==> src/rtl/tdo_drive_pkg.sv <==
// Shared executor definitions for the TDO drive path: FSM encoding, default widths, byte-count helper.
// No logic of its own; imported by tdo_drive and tdo_drive_fetch.
package tdo_drive_pkg;

  localparam int ADDR_W_DEF = 16;
  localparam int LEN_W_DEF  = 16;

  typedef enum logic [1:0] {
    ST_IDLE,
    ST_FETCH,
    ST_SHIFT,
    ST_DONE
  } state_e;

  // Number of drive-RAM bytes covering len bits, i.e. ceil(len/8).
  function automatic logic [31:0] bytes_needed(input logic [31:0] len);
    return (len + 32'd7) >> 3;
  endfunction

endpackage

==> src/rtl/tdo_drive_fetch.sv <==
// Drive-RAM byte fetcher with a one-byte prefetch buffer; an ack fills the buffer in the same cycle it can be consumed.
// Holds ram_req/a_ram until ram_ack; stalls prefetch while the buffer is full, drops any request on abort.
module tdo_drive_fetch
  import tdo_drive_pkg::*;
#(
  parameter int ADDR_W = ADDR_W_DEF,
  parameter int LEN_W  = LEN_W_DEF
) (
  input  logic              master_clk,
  input  logic              reset_cpu,
  input  logic              launch,
  input  logic              in_shift,
  input  logic              abort,
  input  logic              consume,
  input  logic [LEN_W-1:0]  nbytes,
  input  logic              ram_ack,
  input  logic [7:0]        d_ram_drv,
  output logic              ram_req,
  output logic [ADDR_W-1:0] a_ram,
  output logic              buf_valid,
  output logic [7:0]        buf_data
);

  logic              req_q, req_d;
  logic [ADDR_W-1:0] addr_q, addr_d;
  logic              vld_q, vld_d;
  logic [7:0]        dat_q, dat_d;
  logic              ack_ok;
  logic              fill;
  logic              more;

  always_comb begin
    req_d  = req_q;
    addr_d = addr_q;
    vld_d  = vld_q;
    dat_d  = dat_q;
    ack_ok = ram_ack && req_q;
    fill   = ack_ok && in_shift;
    more   = (32'(addr_q) + 32'd1) < 32'(nbytes);

    if (launch) begin
      req_d  = 1'b1;
      addr_d = '0;
      vld_d  = 1'b0;
    end else if (abort) begin
      req_d = 1'b0;
      vld_d = 1'b0;
    end else begin
      if (ack_ok) req_d = 1'b0;
      if (fill) begin
        vld_d = 1'b1;
        dat_d = d_ram_drv;
      end
      // A fill and a consume in the same cycle hand the acked byte straight to the shifter.
      if (consume) vld_d = 1'b0;
      if (in_shift && !req_q && !vld_q && more) begin
        req_d  = 1'b1;
        addr_d = addr_q + 1'b1;
      end
    end
  end

  always_ff @(posedge master_clk or negedge reset_cpu) begin
    if (!reset_cpu) begin
      req_q  <= 1'b0;
      addr_q <= '0;
      vld_q  <= 1'b0;
      dat_q  <= '0;
    end else begin
      req_q  <= req_d;
      addr_q <= addr_d;
      vld_q  <= vld_d;
      dat_q  <= dat_d;
    end
  end

  assign ram_req   = req_q;
  assign a_ram     = addr_q;
  assign buf_valid = vld_q | fill;
  assign buf_data  = fill ? d_ram_drv : dat_q;

endmodule

==> src/rtl/tdo_drive.sv <==
// Serializes drive-RAM bytes onto TDO, one bit per tck_tick; first bit appears the cycle after the first ram_ack.
// Starts are ignored while busy; a byte missing at a boundary aborts with sticky underrun. TDO_DRIVE_LAST_BIT_EN adds last_bit.
module tdo_drive
  import tdo_drive_pkg::*;
#(
  parameter int ADDR_W    = ADDR_W_DEF,
  parameter int LEN_W     = LEN_W_DEF,
  parameter bit LSB_FIRST = 1'b1
) (
  input  logic              master_clk,
  input  logic              reset_cpu,
  input  logic              tck_tick,
  input  logic              start,
  input  logic [LEN_W-1:0]  length,
  output logic              ram_req,
  output logic [ADDR_W-1:0] a_ram,
  input  logic              ram_ack,
  input  logic [7:0]        d_ram_drv,
  output logic              tdo,
  output logic              tdo_en,
  output logic [2:0]        dmux_sel,
`ifdef TDO_DRIVE_LAST_BIT_EN
  output logic              last_bit,
`endif
  output logic              busy,
  output logic              done,
  output logic              underrun
);

  state_e           state_q, state_d;
  logic [LEN_W-1:0] len_q, len_d;
  logic [LEN_W-1:0] cnt_q, cnt_d;
  logic [7:0]       shreg_q, shreg_d;
  logic [2:0]       sel_q, sel_d;
  logic             underrun_q, underrun_d;

  logic             launch;
  logic             abort;
  logic             consume;
  logic [LEN_W-1:0] nbytes;
  logic [LEN_W-1:0] cnt_inc;
  logic             buf_valid;
  logic [7:0]       buf_data;
  logic [2:0]       bit_idx;

  assign nbytes  = LEN_W'(bytes_needed(32'(len_q)));
  assign cnt_inc = cnt_q + 1'b1;

  tdo_drive_fetch #(
    .ADDR_W (ADDR_W),
    .LEN_W  (LEN_W)
  ) u_fetch (
    .master_clk (master_clk),
    .reset_cpu  (reset_cpu),
    .launch     (launch),
    .in_shift   (state_q == ST_SHIFT),
    .abort      (abort),
    .consume    (consume),
    .nbytes     (nbytes),
    .ram_ack    (ram_ack),
    .d_ram_drv  (d_ram_drv),
    .ram_req    (ram_req),
    .a_ram      (a_ram),
    .buf_valid  (buf_valid),
    .buf_data   (buf_data)
  );

  always_comb begin
    state_d    = state_q;
    len_d      = len_q;
    cnt_d      = cnt_q;
    shreg_d    = shreg_q;
    sel_d      = sel_q;
    underrun_d = underrun_q;
    launch     = 1'b0;
    abort      = 1'b0;
    consume    = 1'b0;

    case (state_q)
      ST_IDLE: begin
        if (start) begin
          len_d      = length;
          cnt_d      = '0;
          sel_d      = '0;
          underrun_d = 1'b0;
          if (length != '0) begin
            launch  = 1'b1;
            state_d = ST_FETCH;
          end else begin
            state_d = ST_DONE;
          end
        end
      end
      ST_FETCH: begin
        if (ram_ack) begin
          shreg_d = d_ram_drv;
          state_d = ST_SHIFT;
        end
      end
      ST_SHIFT: begin
        if (tck_tick) begin
          cnt_d = cnt_inc;
          if (cnt_inc == len_q) begin
            abort   = 1'b1;
            state_d = ST_DONE;
          end else if (sel_q == 3'd7) begin
            if (buf_valid) begin
              shreg_d = buf_data;
              consume = 1'b1;
              sel_d   = '0;
            end else begin
              underrun_d = 1'b1;
              abort      = 1'b1;
              state_d    = ST_DONE;
            end
          end else begin
            sel_d = sel_q + 1'b1;
          end
        end
      end
      ST_DONE: state_d = ST_IDLE;
      default: state_d = ST_IDLE;
    endcase
  end

  always_ff @(posedge master_clk or negedge reset_cpu) begin
    if (!reset_cpu) begin
      state_q    <= ST_IDLE;
      len_q      <= '0;
      cnt_q      <= '0;
      shreg_q    <= '0;
      sel_q      <= '0;
      underrun_q <= 1'b0;
    end else begin
      state_q    <= state_d;
      len_q      <= len_d;
      cnt_q      <= cnt_d;
      shreg_q    <= shreg_d;
      sel_q      <= sel_d;
      underrun_q <= underrun_d;
    end
  end

  assign bit_idx  = LSB_FIRST ? sel_q : (3'd7 - sel_q);
  assign tdo_en   = (state_q == ST_SHIFT);
  assign tdo      = tdo_en ? shreg_q[bit_idx] : 1'b1;
  assign dmux_sel = sel_q;
  assign busy     = (state_q != ST_IDLE);
  assign done     = (state_q == ST_DONE);
  assign underrun = underrun_q;
`ifdef TDO_DRIVE_LAST_BIT_EN
  // The bit on tdo is number cnt_q+1 of the scan.
  assign last_bit = tdo_en && (cnt_inc == len_q);
`endif

endmodule
==> config.mk <==
export PLATFORM = asap7
export DESIGN_NAME = tdo_drive
export DESIGN_NICKNAME = d
export VERILOG_FILES = /design/src/rtl/tdo_drive_pkg.sv /design/src/rtl/tdo_drive_fetch.sv /design/src/rtl/tdo_drive.sv
export SDC_FILE = /design/constraint.sdc
export NUM_CORES = 1
export LEC_CHECK = 0
export BUFFER_PORTS_ARGS = -buffer_cell BUFx2_ASAP7_75t_R
export CORE_MARGIN = 0.75
export CORE_UTILIZATION = 55
export CORNER = WC
export CTS_CLUSTER_SIZE = 28
export DETAILED_ROUTE_END_ITERATION = 8
export HOLD_SLACK_MARGIN = 12.0
export PLACE_DENSITY = 0.9
export RECOVER_POWER = 25
export SETUP_SLACK_MARGIN = 15.0
export SKIP_LAST_GASP = 1
export SLEW_MARGIN = 20
export SYNTH_ARGS = -nofsm -noshare
export SYNTH_HDL_FRONTEND = slang
export SYNTH_SLANG_ARGS = --single-unit
==> constraint.sdc <==
# times in ps, capacitances in fF
create_clock -name master_clk -period 660 [get_ports master_clk]
set_input_delay 132 -clock master_clk [delete_from_list [all_inputs] [get_ports master_clk]]
set_output_delay 132 -clock master_clk [all_outputs]
set_load 0.5 [all_outputs]
==> results of run 1 <==
## report_power, final
group	total [W]	internal, W	switching (W)
clock	0.0000719	0.0000315	0.0000403
sequential	0.000172	0.000135	0.0000370
combinational	0.000389	0.000197	0.000191
## layout by cell type, fill, tap and decap left out, types with 4 or more instances in the layout
cell         synthesis  final
OR3x1               34     34
OR5x1                9      9
TIEHIx1              1     72
OR4x2                2      5
OA21x2              31     31
AND4x1               8      8
BUFx3                6     13
BUFx2               30    139
AO31x2               8      8
OR2x2               10     10
DFFASRHQNx1         72     72
BUFx6f               8      9
XNOR2x2             30     30
OR4x1               24     21
AOI21x1             14     14
AND3x1              24     22
AO21x1              65     64
OAI21x1             16     16
NAND2x2              0      8
NOR2x1              48     48
AND2x2              28     28
NOR3x1               9      8
OA211x2             17     17
OA31x2               4      4
AOI221x1             5      5
BUFx4                0      9
AO221x1              5      5
NAND2x1             32     24
AND5x1               5      4
XOR2x2               6      6
INVx1               55     55
## stage by stage
stage	hold slack (ps)	total power (W)
after global placement	94.6	0.000528
after CTS	64.1	0.000613
after floorplan	89.1	0.000490
after global routing	25.6	0.000653
after detailed placement	97.0	0.000538
final	29.6	0.000633
## what timing repair did
item                       CTS  global route
setup buffers                7            19
cloned                       0             2
pin swaps                   20            23
gates resized for setup     12            25
hold endpoints to repair     0             0
setup endpoints to repair   33            35
## state kept, by name (all words and copies together), names as in the netlist
register,cells
underrun,1
state_q,2
shreg_q,8
cnt_q,16
u_fetch.vld_q,1
u_fetch.a_ram,16
u_fetch.ram_req,1
len_q,16
dmux_sel,3
u_fetch.dat_q,8
## final cells by class
class,count,area share
clock buffers,11,0.0128
clock inverters,5,0.00459
inverters,56,0.0243
multi-input cells,460,0.506
flip-flops and latches,72,0.269
well taps,90,0.0258
tie cells,72,0.0310
repair buffers,162,0.126
## layer usage
| metal | GRT usage | vias up |
|---|---|---|
| M3 | 0.270 | 692 |
| M1 | - | 2572 |
| M2 | 0.286 | 3832 |
| M5 | 0.0278 | 2 |
| M4 | 0.0266 | 60 |
| M6 | 0 | 0 |
| M7 | 0 | - |
## worst reg2reg max path, delay by kind of cell, from the launching register on
family	cells	stage delay, ps
flip-flops	1	103
AO/OA/AOI/OAI	5	286
AND/OR/NAND/NOR	4	289
## logic make-up (layout without fill, tap and decap cells)
family	count (synthesis)	after routing	share of synthesized area
fa+ha+maj	2	2	0.00308
other cells	1	72	0.000514
xor+xnor	36	36	0.0679
buf+inv	107	234	0.0841
flops	72	72	0.321
simple gates	237	237	0.265
compound gates	185	185	0.259
## final timing paths
kind	start	to	slack (ps)	cells after the start
worst max-delay path	len_q[10]	u_fetch.a_ram[2]	-20	9
worst min-delay path	reset_cpu	len_q[8]	30	1
worst max register to register	len_q[10]	u_fetch.a_ram[2]	-20	9
worst min register to register	dmux_sel[2]	dmux_sel[2]	100	1
max in group asynchronous	reset_cpu	u_fetch.dat_q[6]	430	3
min in group master_clk	length[12]	len_q[12]	67	2
==> key figures, run 1 <==
Clock tree
  – Clock slew at reported path FFs: 38 ps
  – # hold bufs at CTS: 0
  – CTS H-tree lvls: 3
  – TritonCTS Buffers: 9
  – CTS Sinks: 72
  – TritonCTS clock tree: done
  – Skew-Pair Late Insertion Delay: 96 ps
  – Max clock buf depth: 2
  – Root buffer selected by CTS: BUFx4

Yosys
  – Yosys top cell by area: DFFASRHQNx1
  – Top cells by count, synth: 72 x DFFASRHQNx1, 65 x AO21x1, 55 x INVx1, 48 x NOR2x1, 34 x OR3x1
  – Post-synth cell types: 46
  – Seq/Total Area, Yosys: 0.321
  – Yosys top cell area share: 0.321
  – #FFs+latches synth: 72
  – Synth top area cells: DFFASRHQNx1 32%, AO21x1 6.7%, XNOR2x2 5.7%, NOR2x1 4.9%, OA21x2 3.7%
  – Syn_area_per_cell: 0.133 sq um
  – Post-Syn Instances: 640
  – Top FF cell, synth: DFFASRHQNx1
  – Synth warn: 1
  – Count leader, synth: DFFASRHQNx1
  – Synth async-reset ratio: 1.00
  – Netlist Area Pre-Place: 85.1 sq um

Setup path
  – Worst Setup Path Type: reg -> reg
  – Kind of cell adding the most delay to the critical path: simple AND/OR/NAND/NOR gates
  – Slowest cell on the critical path: DFFASRHQNx1
  – Arr. time, crit path: 772 ps
  – Delay of the slowest critical-path stage: between 100 and 150 ps
  – Critical Path End Type: flop
  – Worst path required time: 751 ps
  – Critical path buffer and inverter count: 0
  – Worst setup SP type: flop
  – Worst-path maximum fanout: 5
  – Critical-path cell list: OR4x1, OR4x1, OR4x2, OA211x2, OR5x1, OAI21x1, AOI221x1, OA211x2, AO31x2

Drt
  – Initial drt markers: 150
  – DR DRC count: 0
  – DR vias/cell: 7.71
  – WL/cell: 2.23 um
  – Vias: a little over 7000
  – DRT M2 WL: 627 um
  – M3 wire len: about 1100 um
  – Routed length on M4: approximately 320 um
  – Total Wirelength: 2070 um
  – Drt first pass iters: 4
  – Top layer in use: M6
  – Routed Antenna Nets: 0

Floorplan
  – Die H: 13.9 um
  – # rows: 45
  – Io pins: 54
  – Initial Utilization: 0.564
  – Total die area: 194 sq um
  – Floorplan core area: approximately 150 sq um
  – Die width: approximately 14 um

Outcome
  – Status: complete, but fails checks
  – Failing checks: setup timing

GRT
  – GRT overflow: 0
  – Largest net degree at the start of global routing: 49
  – Vias in the first global route: 6426
  – GRT Util Overall: 0.126
  – First-pass GRT wire length: 3130 um

Place
  – Post-Place Worst Slack: -11.3 ps
  – Area of placed instances: just under 100 sq um
  – Inst Count DP: 882
  – Port Buffers: 53
  – Placed wire-length estimate: 1510 um
  – Final GP Congestion: between 0.5 and 0.6

Power
  – Max IR drop VDD: 1890 uV
  – Power per Cell Area: a little over 6000 nW/um^2
  – LEAKAGE: about 1100 nW

Cells and area
  – Register area: between 20 and 30 sq um
  – Synth-to-Final Area Change: 19.4%
  – Share of layout cells above drive strength 1: 0.409
  – Antenna Cells: 0
  – Final non-filler cell total: 928
  – Design area: just over 100 sq um
  – Multi-input gate area: a little over 50 sq um
  – Post-layout util: 0.673
  – Nets: around 860
  – Filler cell count: 650

STA
  – Final hold vios: 0
  – Max Freq: about 1.5 GHz
  – RSZ-0062 raised after global routing: yes
  – Final WS setup: -20.2 ps
  – Crit path time final: roughly 680 ps
  – # setup viols final: 22
  – Max-slew headroom: 0.297
  – Slew Limit Fails: 0
  – Worst slew pin tran: ~220 ps
  – Final TNS setup: -208 ps
  – Clk_skew: 7.65 ps
  – Tcrit/Tclk final: 1.03

Worst hold path
  – Hold Crit Class: in -> async

Run
  – Max Cap Viol: 0
No activity file was read; power rests on OpenSTA's default activity.
==> run 2, diff against run 1 <==
--- a/config.mk
+++ b/config.mk
@@ -6,6 +6,7 @@
 export NUM_CORES = 1
 export LEC_CHECK = 0
 export BUFFER_PORTS_ARGS = -buffer_cell BUFx2_ASAP7_75t_R
+export CORE_ASPECT_RATIO = 0.75
 export CORE_MARGIN = 0.75
 export CORE_UTILIZATION = 55
 export CORNER = WC
@@ -19,4 +20,6 @@
 export SLEW_MARGIN = 20
 export SYNTH_ARGS = -nofsm -noshare
 export SYNTH_HDL_FRONTEND = slang
+export SYNTH_HIERARCHICAL = 1
+export SYNTH_MINIMUM_KEEP_SIZE = 0
 export SYNTH_SLANG_ARGS = --single-unit
==> run 2 against run 1 <==
The flow still finishes with violations (setup timing). First-iteration DRC count up 71%. Global-route usage decreased by 0.28 points. Sequential cell count unchanged. Worst setup slack worse by 170 ps. Combinational power decreased by 1%. Fmax is 20% lower. Sequential share of layout area increased by 1.4 points. Critical path type unchanged. Largest cell class unchanged.
==> key figures, run 2 <==
Yosys
  – Post-synth cell types: 43
  – Yosys top cell area share: 0.340
  – Syn_area_per_cell: around 0.13 sq um
  – #FFs+latches synth: 72
  – Yosys top cell by area: DFFASRHQNx1
  – Adder-cell share of the synthesized area: 0.00654
  – Post-Syn Instances: 628
  – Count leader, synth: DFFASRHQNx1
  – Post-synthesis simple-gate area fraction: 0.260
  – Compound-gate portion of the synthesized area: 0.225
  – Netlist Area Pre-Place: 80.2 sq um
  – Synth warn: 33
  – Largest family of logic cells by synthesized area: simple AND/OR/NAND/NOR gates
  – Xor/xnor share of the synthesized area: 0.0722
  – Synth async-reset ratio: 1.00
  – Top FF cell, synth: DFFASRHQNx1
  – Synth top area cells: DFFASRHQNx1 34%, AO21x1 6.2%, NOR2x1 5.3%, XNOR2x2 4.6%, AND3x1 4.4%
  – Top cells by count, synth: 72 x DFFASRHQNx1, 65 x INVx1, 57 x AO21x1, 49 x NOR2x1, 42 x BUFx2
  – Seq/Total Area, Yosys: 0.340

Cells and area
  – Synth-to-Final Area Change: 20.5%
  – Share of layout cells above drive strength 1: 0.390
  – Commonest non-fill, non-tap cell in the layout: BUFx2
  – Register area: 27.3 sq um
  – Antenna Cells: 0
  – Most frequent cells in the layout: 146 x BUFx2, 72 x DFFASRHQNx1, 72 x TIEHIx1
  – Multi-input gate area: roughly 46 sq um
  – Nets: 845
  – Design area: 96.6 sq um
  – Filler cell count: 656

GRT
  – GRT Util Overall: 0.123
  – First-pass GRT wire length: 2910 um
  – GRT overflow: 0
  – Vias in the first global route: ~6100
  – Largest net degree at the start of global routing: 51

Clock tree
  – Max clock buf depth: 2
  – Root buffer selected by CTS: BUFx4
  – Skew-Pair Late Insertion Delay: between 90 and 100 ps
  – TritonCTS Buffers: 9
  – TritonCTS clock tree: done
  – Clock slew at reported path FFs: approximately 35 ps
  – # hold bufs at CTS: 0
  – CTS Sinks: 72
  – CTS H-tree lvls: 3

Power
  – Pint: approximately 0.00037 W
  – LEAKAGE: 1060 nW
  – Clock network fraction of total power: 0.117
  – Net Switching: about 0.00025 W
  – Sw frac: 0.399
  – Combinational share of power: 0.619
  – Max IR drop VDD: 2090 uV
  – Power per Cell Area: 6430 nW/um^2
  – Seq pwr share: 0.264

Setup path
  – Delay of the slowest critical-path stage: 97 ps
  – Critical Path End Type: flop
  – Critical-path cell list: AND3x2, OR3x1, OR3x1, OR3x1, OR3x1, OR3x1, BUFx3, OAI21x1, AND2x2, XOR2x2, OR4x1, AO22x2, AOI211x1, AO211x2, BUFx6f, OR4x1, AO32x1
  – Worst path required time: approximately 730 ps
  – R2R Path Start: len_q[1]
  – Launch point of the worst path: len_q[1]
  – Worst-path maximum fanout: 4
  – Worst setup SP type: flop
  – Kind of cell adding the most delay to the critical path: simple AND/OR/NAND/NOR gates
  – Arr. time, crit path: 915 ps
  – Critical path buffer and inverter count: 2
  – Worst Setup Path Type: reg -> reg
  – Slowest cell on the critical path: DFFASRHQNx1
  – Cell mode on critical path: OR3x1

STA
  – RSZ-0062 raised after global routing: yes
  – Max Freq: 1.18 GHz
  – Final WS setup: -188 ps
  – Max-slew headroom: 0.535
  – Final TNS setup: -3335 ps
  – Clk_skew: 6.38 ps
  – Crit path time final: ~850 ps
  – Slew Limit Fails: 0
  – Tcrit/Tclk final: 1.28
  – Worst slew pin tran: about 150 ps
  – # setup viols final: 25
  – Final hold vios: 0

Floorplan
  – Io pins: 54
  – Initial Utilization: 0.561
  – Die H: 12.0 um
  – Floorplan core area: 143 sq um
  – Die width: 15.4 um
  – Total die area: 185 sq um
  – # rows: 38

Place
  – Placed wire-length estimate: 1370 um
  – Final GP Congestion: 0.590
  – Port Buffers: between 50 and 60
  – Area of placed instances: 92.1 sq um

Drt
  – Vias: between 6000 and 7000
  – DR vias/cell: 7.47
  – Initial drt markers: 256
  – WL/cell: 2.07 um
  – Total Wirelength: 1860 um
  – Drt first pass iters: 4
  – Routed Antenna Nets: 0
  – DR DRC count: 0

Outcome
  – Status: complete, but fails checks
  – Failing checks: setup timing

Run
  – Max Cap Viol: 0

Worst hold path
  – Hold Crit Class: in -> async
## run 2: changes by cell type after synthesis, moves of 9 or more
cell     before  now
AO32x1        3   21
AND3x1       24   40
BUFx2        30   42
INVx1        55   65
OA211x2      17    8
## run 2: timing repair
action / in CTS / in global routing
cloned: 3 / 0
pin swaps: 20 / 4
resized for setup: 24 / 3
setup buffers: 8 / 6
setup endpoints to repair: 26 / 37
## run 2: logic make-up (layout without fill, tap and decap cells)
logic type,Yosys count,after routing
xor gates and xnor gates,36,36
DFF,72,72
AOI/OAI and AO/OA,165,165
other,3,76
adders and majority gates,4,4
and+or+nand+nor,224,225
buffers and inverters,124,243
## run 2: worst paths after layout
path / endpoint / slack [ps] / cells past startpoint
setup / recovery: u_fetch/a_ram[6] / -188 / 17
hold / removal: u_fetch/a_ram[9] / 38 / 1
setup reg to reg: u_fetch/a_ram[6] / -188 / 17
hold reg to reg: underrun / 107 / 2
max in group asynchronous: u_fetch/dat_q[4] / 283 / 4
min in group master_clk: len_q[15] / 66 / 2
## run 2: layout make-up
| class | instances | area share |
|---|---|---|
| inverter | 65 | 0.0294 |
| clock inverter | 1 | 0.000906 |
| sequential | 72 | 0.283 |
| clock buffer | 15 | 0.0178 |
| multi-input combinational | 430 | 0.479 |
| tie | 76 | 0.0344 |
| tap | 76 | 0.0229 |
| timing repair buffer | 162 | 0.133 |
## run 2: stage by stage
| stage | power [W] | hold WS [ps] | worst slack, ps | util | std cells |
|---|---|---|---|---|---|
| after global routing | 0.000641 | 33.5 | -205 | 0.676 | 897 |
| after CTS | 0.000613 | 63.7 | -178 | 0.671 | 890 |
| after detailed placement | 0.000527 | 107 | -173 | 0.645 | 863 |
| after floorplan | 0.000464 | 103 | -290 | - | 701 |
| after global placement | 0.000517 | 107 | -160 | 0.645 | 863 |
| final | 0.000621 | 37.7 | -188 | 0.676 | 897 |
## run 2: per-layer routing
metal	share of wire	track usage	wire, um
M2	0.34	0.282	623
M3	0.50	0.261	928
M4	0.14	0.0325	264
M5	0.019	0.0256	36
M6	0	0	0
M7	0.00054	0	1
## run 2: worst register-to-register path, stage by stage, from the launching register on
cell,delay (ps)
DFFASRHQNx1,97
AND3x2,37
OR3x1,48
OR3x1,52
OR3x1,49
OR3x1,50
OR3x1,51
BUFx3,35
OAI21x1,19
AND2x2,41
XOR2x2,48
OR4x1,62
AO22x2,43
AOI211x1,32
AO211x2,60
BUFx6f,35
OR4x1,26
AO32x1,35
## run 2: power groups by stage
stage	Clock [W]	Sequential (W)	Combinational (W)
6_report	0.0000728	0.000164	0.000385
4_1_cts	0.0000724	0.000163	0.000378
3_5_place_dp	0	0.000163	0.000363
5_1_grt	0.0000760	0.000166	0.000400
2_1_floorplan	0	0.000166	0.000298
3_3_place_gp	0	0.000163	0.000355
==> run 3, diff against run 2 <==
--- a/config.mk
+++ b/config.mk
@@ -8,12 +8,13 @@
 export BUFFER_PORTS_ARGS = -buffer_cell BUFx2_ASAP7_75t_R
 export CORE_ASPECT_RATIO = 0.75
 export CORE_MARGIN = 0.75
-export CORE_UTILIZATION = 55
+export CORE_UTILIZATION = 34
 export CORNER = WC
 export CTS_CLUSTER_SIZE = 28
 export DETAILED_ROUTE_END_ITERATION = 8
+export GPL_ROUTABILITY_DRIVEN = 0
 export HOLD_SLACK_MARGIN = 12.0
-export PLACE_DENSITY = 0.9
+export PLACE_DENSITY = 0.65
 export RECOVER_POWER = 25
 export SETUP_SLACK_MARGIN = 15.0
 export SKIP_LAST_GASP = 1
==> constraint.sdc (replaced) <==
# times in ps, capacitances in fF
create_clock -name master_clk -period 770 [get_ports master_clk]
set_input_delay 154 -clock master_clk [delete_from_list [all_inputs] [get_ports master_clk]]
set_output_delay 154 -clock master_clk [all_outputs]
set_load 0.5 [all_outputs]
==> run 3 against run 2 <==
Sequential cell count unchanged. Clock skew grew 0.38 ps. Sequential share of layout area grew 1.3 points. Critical path depth unchanged. Clock power fell by 14%. The run still ends with setup timing unresolved. Fmax rose by 1.6%. Via count shrank 6.9%. Total power down 18%.
==> key figures, run 3 (synthesis gave the netlist of run 2 again) <==
Outcome
  – Status: complete, but fails checks
  – Failing checks: setup timing

Setup path
  – Reg2reg setup slack: -65 ps
  – Arr. time, crit path: 924 ps
  – Kind of cell adding the most delay to the critical path: simple AND/OR/NAND/NOR gates
  – Delay of the slowest critical-path stage: about 99 ps
  – Slowest cell on the critical path: DFFASRHQNx1
  – Critical-path cell list: AND3x2, OR3x1, OR3x1, OR3x1, OR3x1, OR3x1, OR3x1, AND2x2, XOR2x2, AND3x1, AOI21x1, AO22x2, AOI211x1, AO211x2, BUFx6f, NOR2x2, AO32x1
  – Critical Path End Type: flop
  – Cell mode on critical path: OR3x1
  – Worst path required time: 859 ps
  – Worst-path maximum fanout: 7
  – Critical path buffer and inverter count: 1
  – Worst setup SP type: flop
  – R2R Path Start: len_q[0]
  – Critical R2R Capture: u_fetch/a_ram[14]
  – R2R cell count: 17
  – Worst Setup Path Type: reg -> reg

Floorplan
  – Die H: 14.8 um
  – Initial Utilization: 0.342
  – Die width: 19.2 um
  – # rows: 49
  – Total die area: around 280 sq um
  – Floorplan core area: roughly 230 sq um
  – Io pins: 54

Cells and area
  – Multi-input gate area: 45.5 sq um
  – Post-layout util: 0.394
  – Filler cell count: 1197
  – Final non-filler cell total: ~870
  – Commonest non-fill, non-tap cell in the layout: BUFx2
  – Most frequent cells in the layout: 110 x BUFx2, 72 x DFFASRHQNx1, 72 x TIEHIx1
  – Register area: around 27 sq um
  – Share of layout cells above drive strength 1: 0.340
  – Synth-to-Final Area Change: 15.0%
  – Antenna Cells: 0
  – Nets: 798

Drt
  – WL/cell: 2.01 um
  – Routed Antenna Nets: 0
  – M3 wire len: 776 um
  – DR DRC count: 0
  – Vias: roughly 6200
  – Total Wirelength: ~1800 um
  – Initial drt markers: between 150 and 200
  – DRT M2 WL: ~770 um
  – DR vias/cell: 7.16
  – Routed length on M4: 165 um
  – Drt first pass iters: 3

Place
  – Inst Count DP: 845
  – Port Buffers: 53
  – Placed wire-length estimate: 1320 um

STA
  – RSZ-0062 raised after global routing: yes
  – Clk_skew: 6.76 ps
  – Slew Limit Fails: 0
  – Final hold vios: 0
  – Crit path time final: 835 ps
  – # setup viols final: 17
  – Final TNS setup: -1007 ps
  – Final hold slack: just over 50 ps
  – Max-slew headroom: 0.348
  – Worst slew pin tran: 209 ps
  – Max Freq: 1.20 GHz
  – Tcrit/Tclk final: 1.08
  – Final WS setup: -64.8 ps

Run
  – Max Cap Viol: 0

GRT
  – Vias in the first global route: 5410
  – Largest net degree at the start of global routing: 46
  – GRT overflow: 0
  – First-pass GRT wire length: 2740 um
  – GRT Util Overall: 0.0766

Worst hold path
  – Hold Crit Class: in -> async

Clock tree
  – TritonCTS clock tree: done
  – Root buffer selected by CTS: BUFx4
  – CTS Sinks: 72
  – TritonCTS Buffers: 9
  – CTS H-tree lvls: 3
  – Max clock buf depth: 2
  – Skew-Pair Late Insertion Delay: 95 ps
  – # hold bufs at CTS: 0
  – Clock slew at reported path FFs: 36 ps

Power
  – LEAKAGE: 947 nW
  – Max IR drop VDD: 1400 uV
  – Power per Cell Area: approximately 5500 nW/um^2
-- run 3: layer usage --
metal / up-vias / part of all wire / track usage
M7: - / 0 / 0
M6: 0 / 0 / 0
M5: 0 / 0.019 / 0.0153
M4: 42 / 0.094 / 0.0211
M3: 336 / 0.44 / 0.137
M2: 3503 / 0.44 / 0.201
M1: 2362 / - / -
-- run 3: power breakdown --
part | internal (W) | switching, W | leakage, nW
registers | 0.000114 | 0.0000285 | 153
clock network | 0.0000317 | 0.0000310 | 30.9
logic | 0.000161 | 0.000141 | 763
-- run 3: area by class of cell --
class	count	area share
Clock inverter	1	0.000948
Timing Repair Buffer	115	0.0934
Tie cell	76	0.0360
Multi-Input combinational cell	430	0.493
Clock buffer	15	0.0187
Sequential cell	72	0.296
Tap cell	98	0.0310
Inverter	65	0.0308
-- run 3: stage by stage --
| stage | area, sq um | setup slack, ps | power [W] |
|---|---|---|---|
| floorplan | 83.7 | -180 | 0.000396 |
| global placement | 89.4 | -51.7 | 0.000438 |
| detailed placement | 89.4 | -62.3 | 0.000439 |
| CTS | 91.8 | -58.7 | 0.000508 |
| global route | 92.2 | -86.4 | 0.000530 |
| finish | 92.2 | -64.8 | 0.000509 |
-- run 3: timing repair --
action                                  CTS  global route
cloned                                    2             0
pin swaps                                18            12
setup buffers                             4             3
endpoints found under the setup margin   17            25
resized for setup                         5             2
-- run 3: worst register-to-register path, stage by stage (launching register included) --
cell and delay (ps):
DFFASRHQNx1 99, AND3x2 39, OR3x1 46, OR3x1 51, OR3x1 50, OR3x1 48, OR3x1 49, OR3x1 48
AND2x2 37, XOR2x2 54, AND3x1 42, AOI21x1 16, AO22x2 41, AOI211x1 33, AO211x2 60, BUFx6f 35
NOR2x2 27, AO32x1 56
-- run 3: how the worst max path moves through the flow --
| stage | start | to | slack, ps | depth (start not counted) |
|---|---|---|---|---|
| after floorplan | len_q[2] | u_fetch/a_ram[3] | -180 | 18 |
| after global placement | len_q[0] | u_fetch/a_ram[10] | -52 | 17 |
| after detailed placement | len_q[0] | u_fetch/a_ram[14] | -62 | 17 |
| after CTS | len_q[0] | u_fetch/a_ram[15] | -59 | 17 |
| after global routing | len_q[0] | u_fetch/a_ram[14] | -86 | 17 |
| final | len_q[0] | u_fetch/a_ram[14] | -65 | 17 |
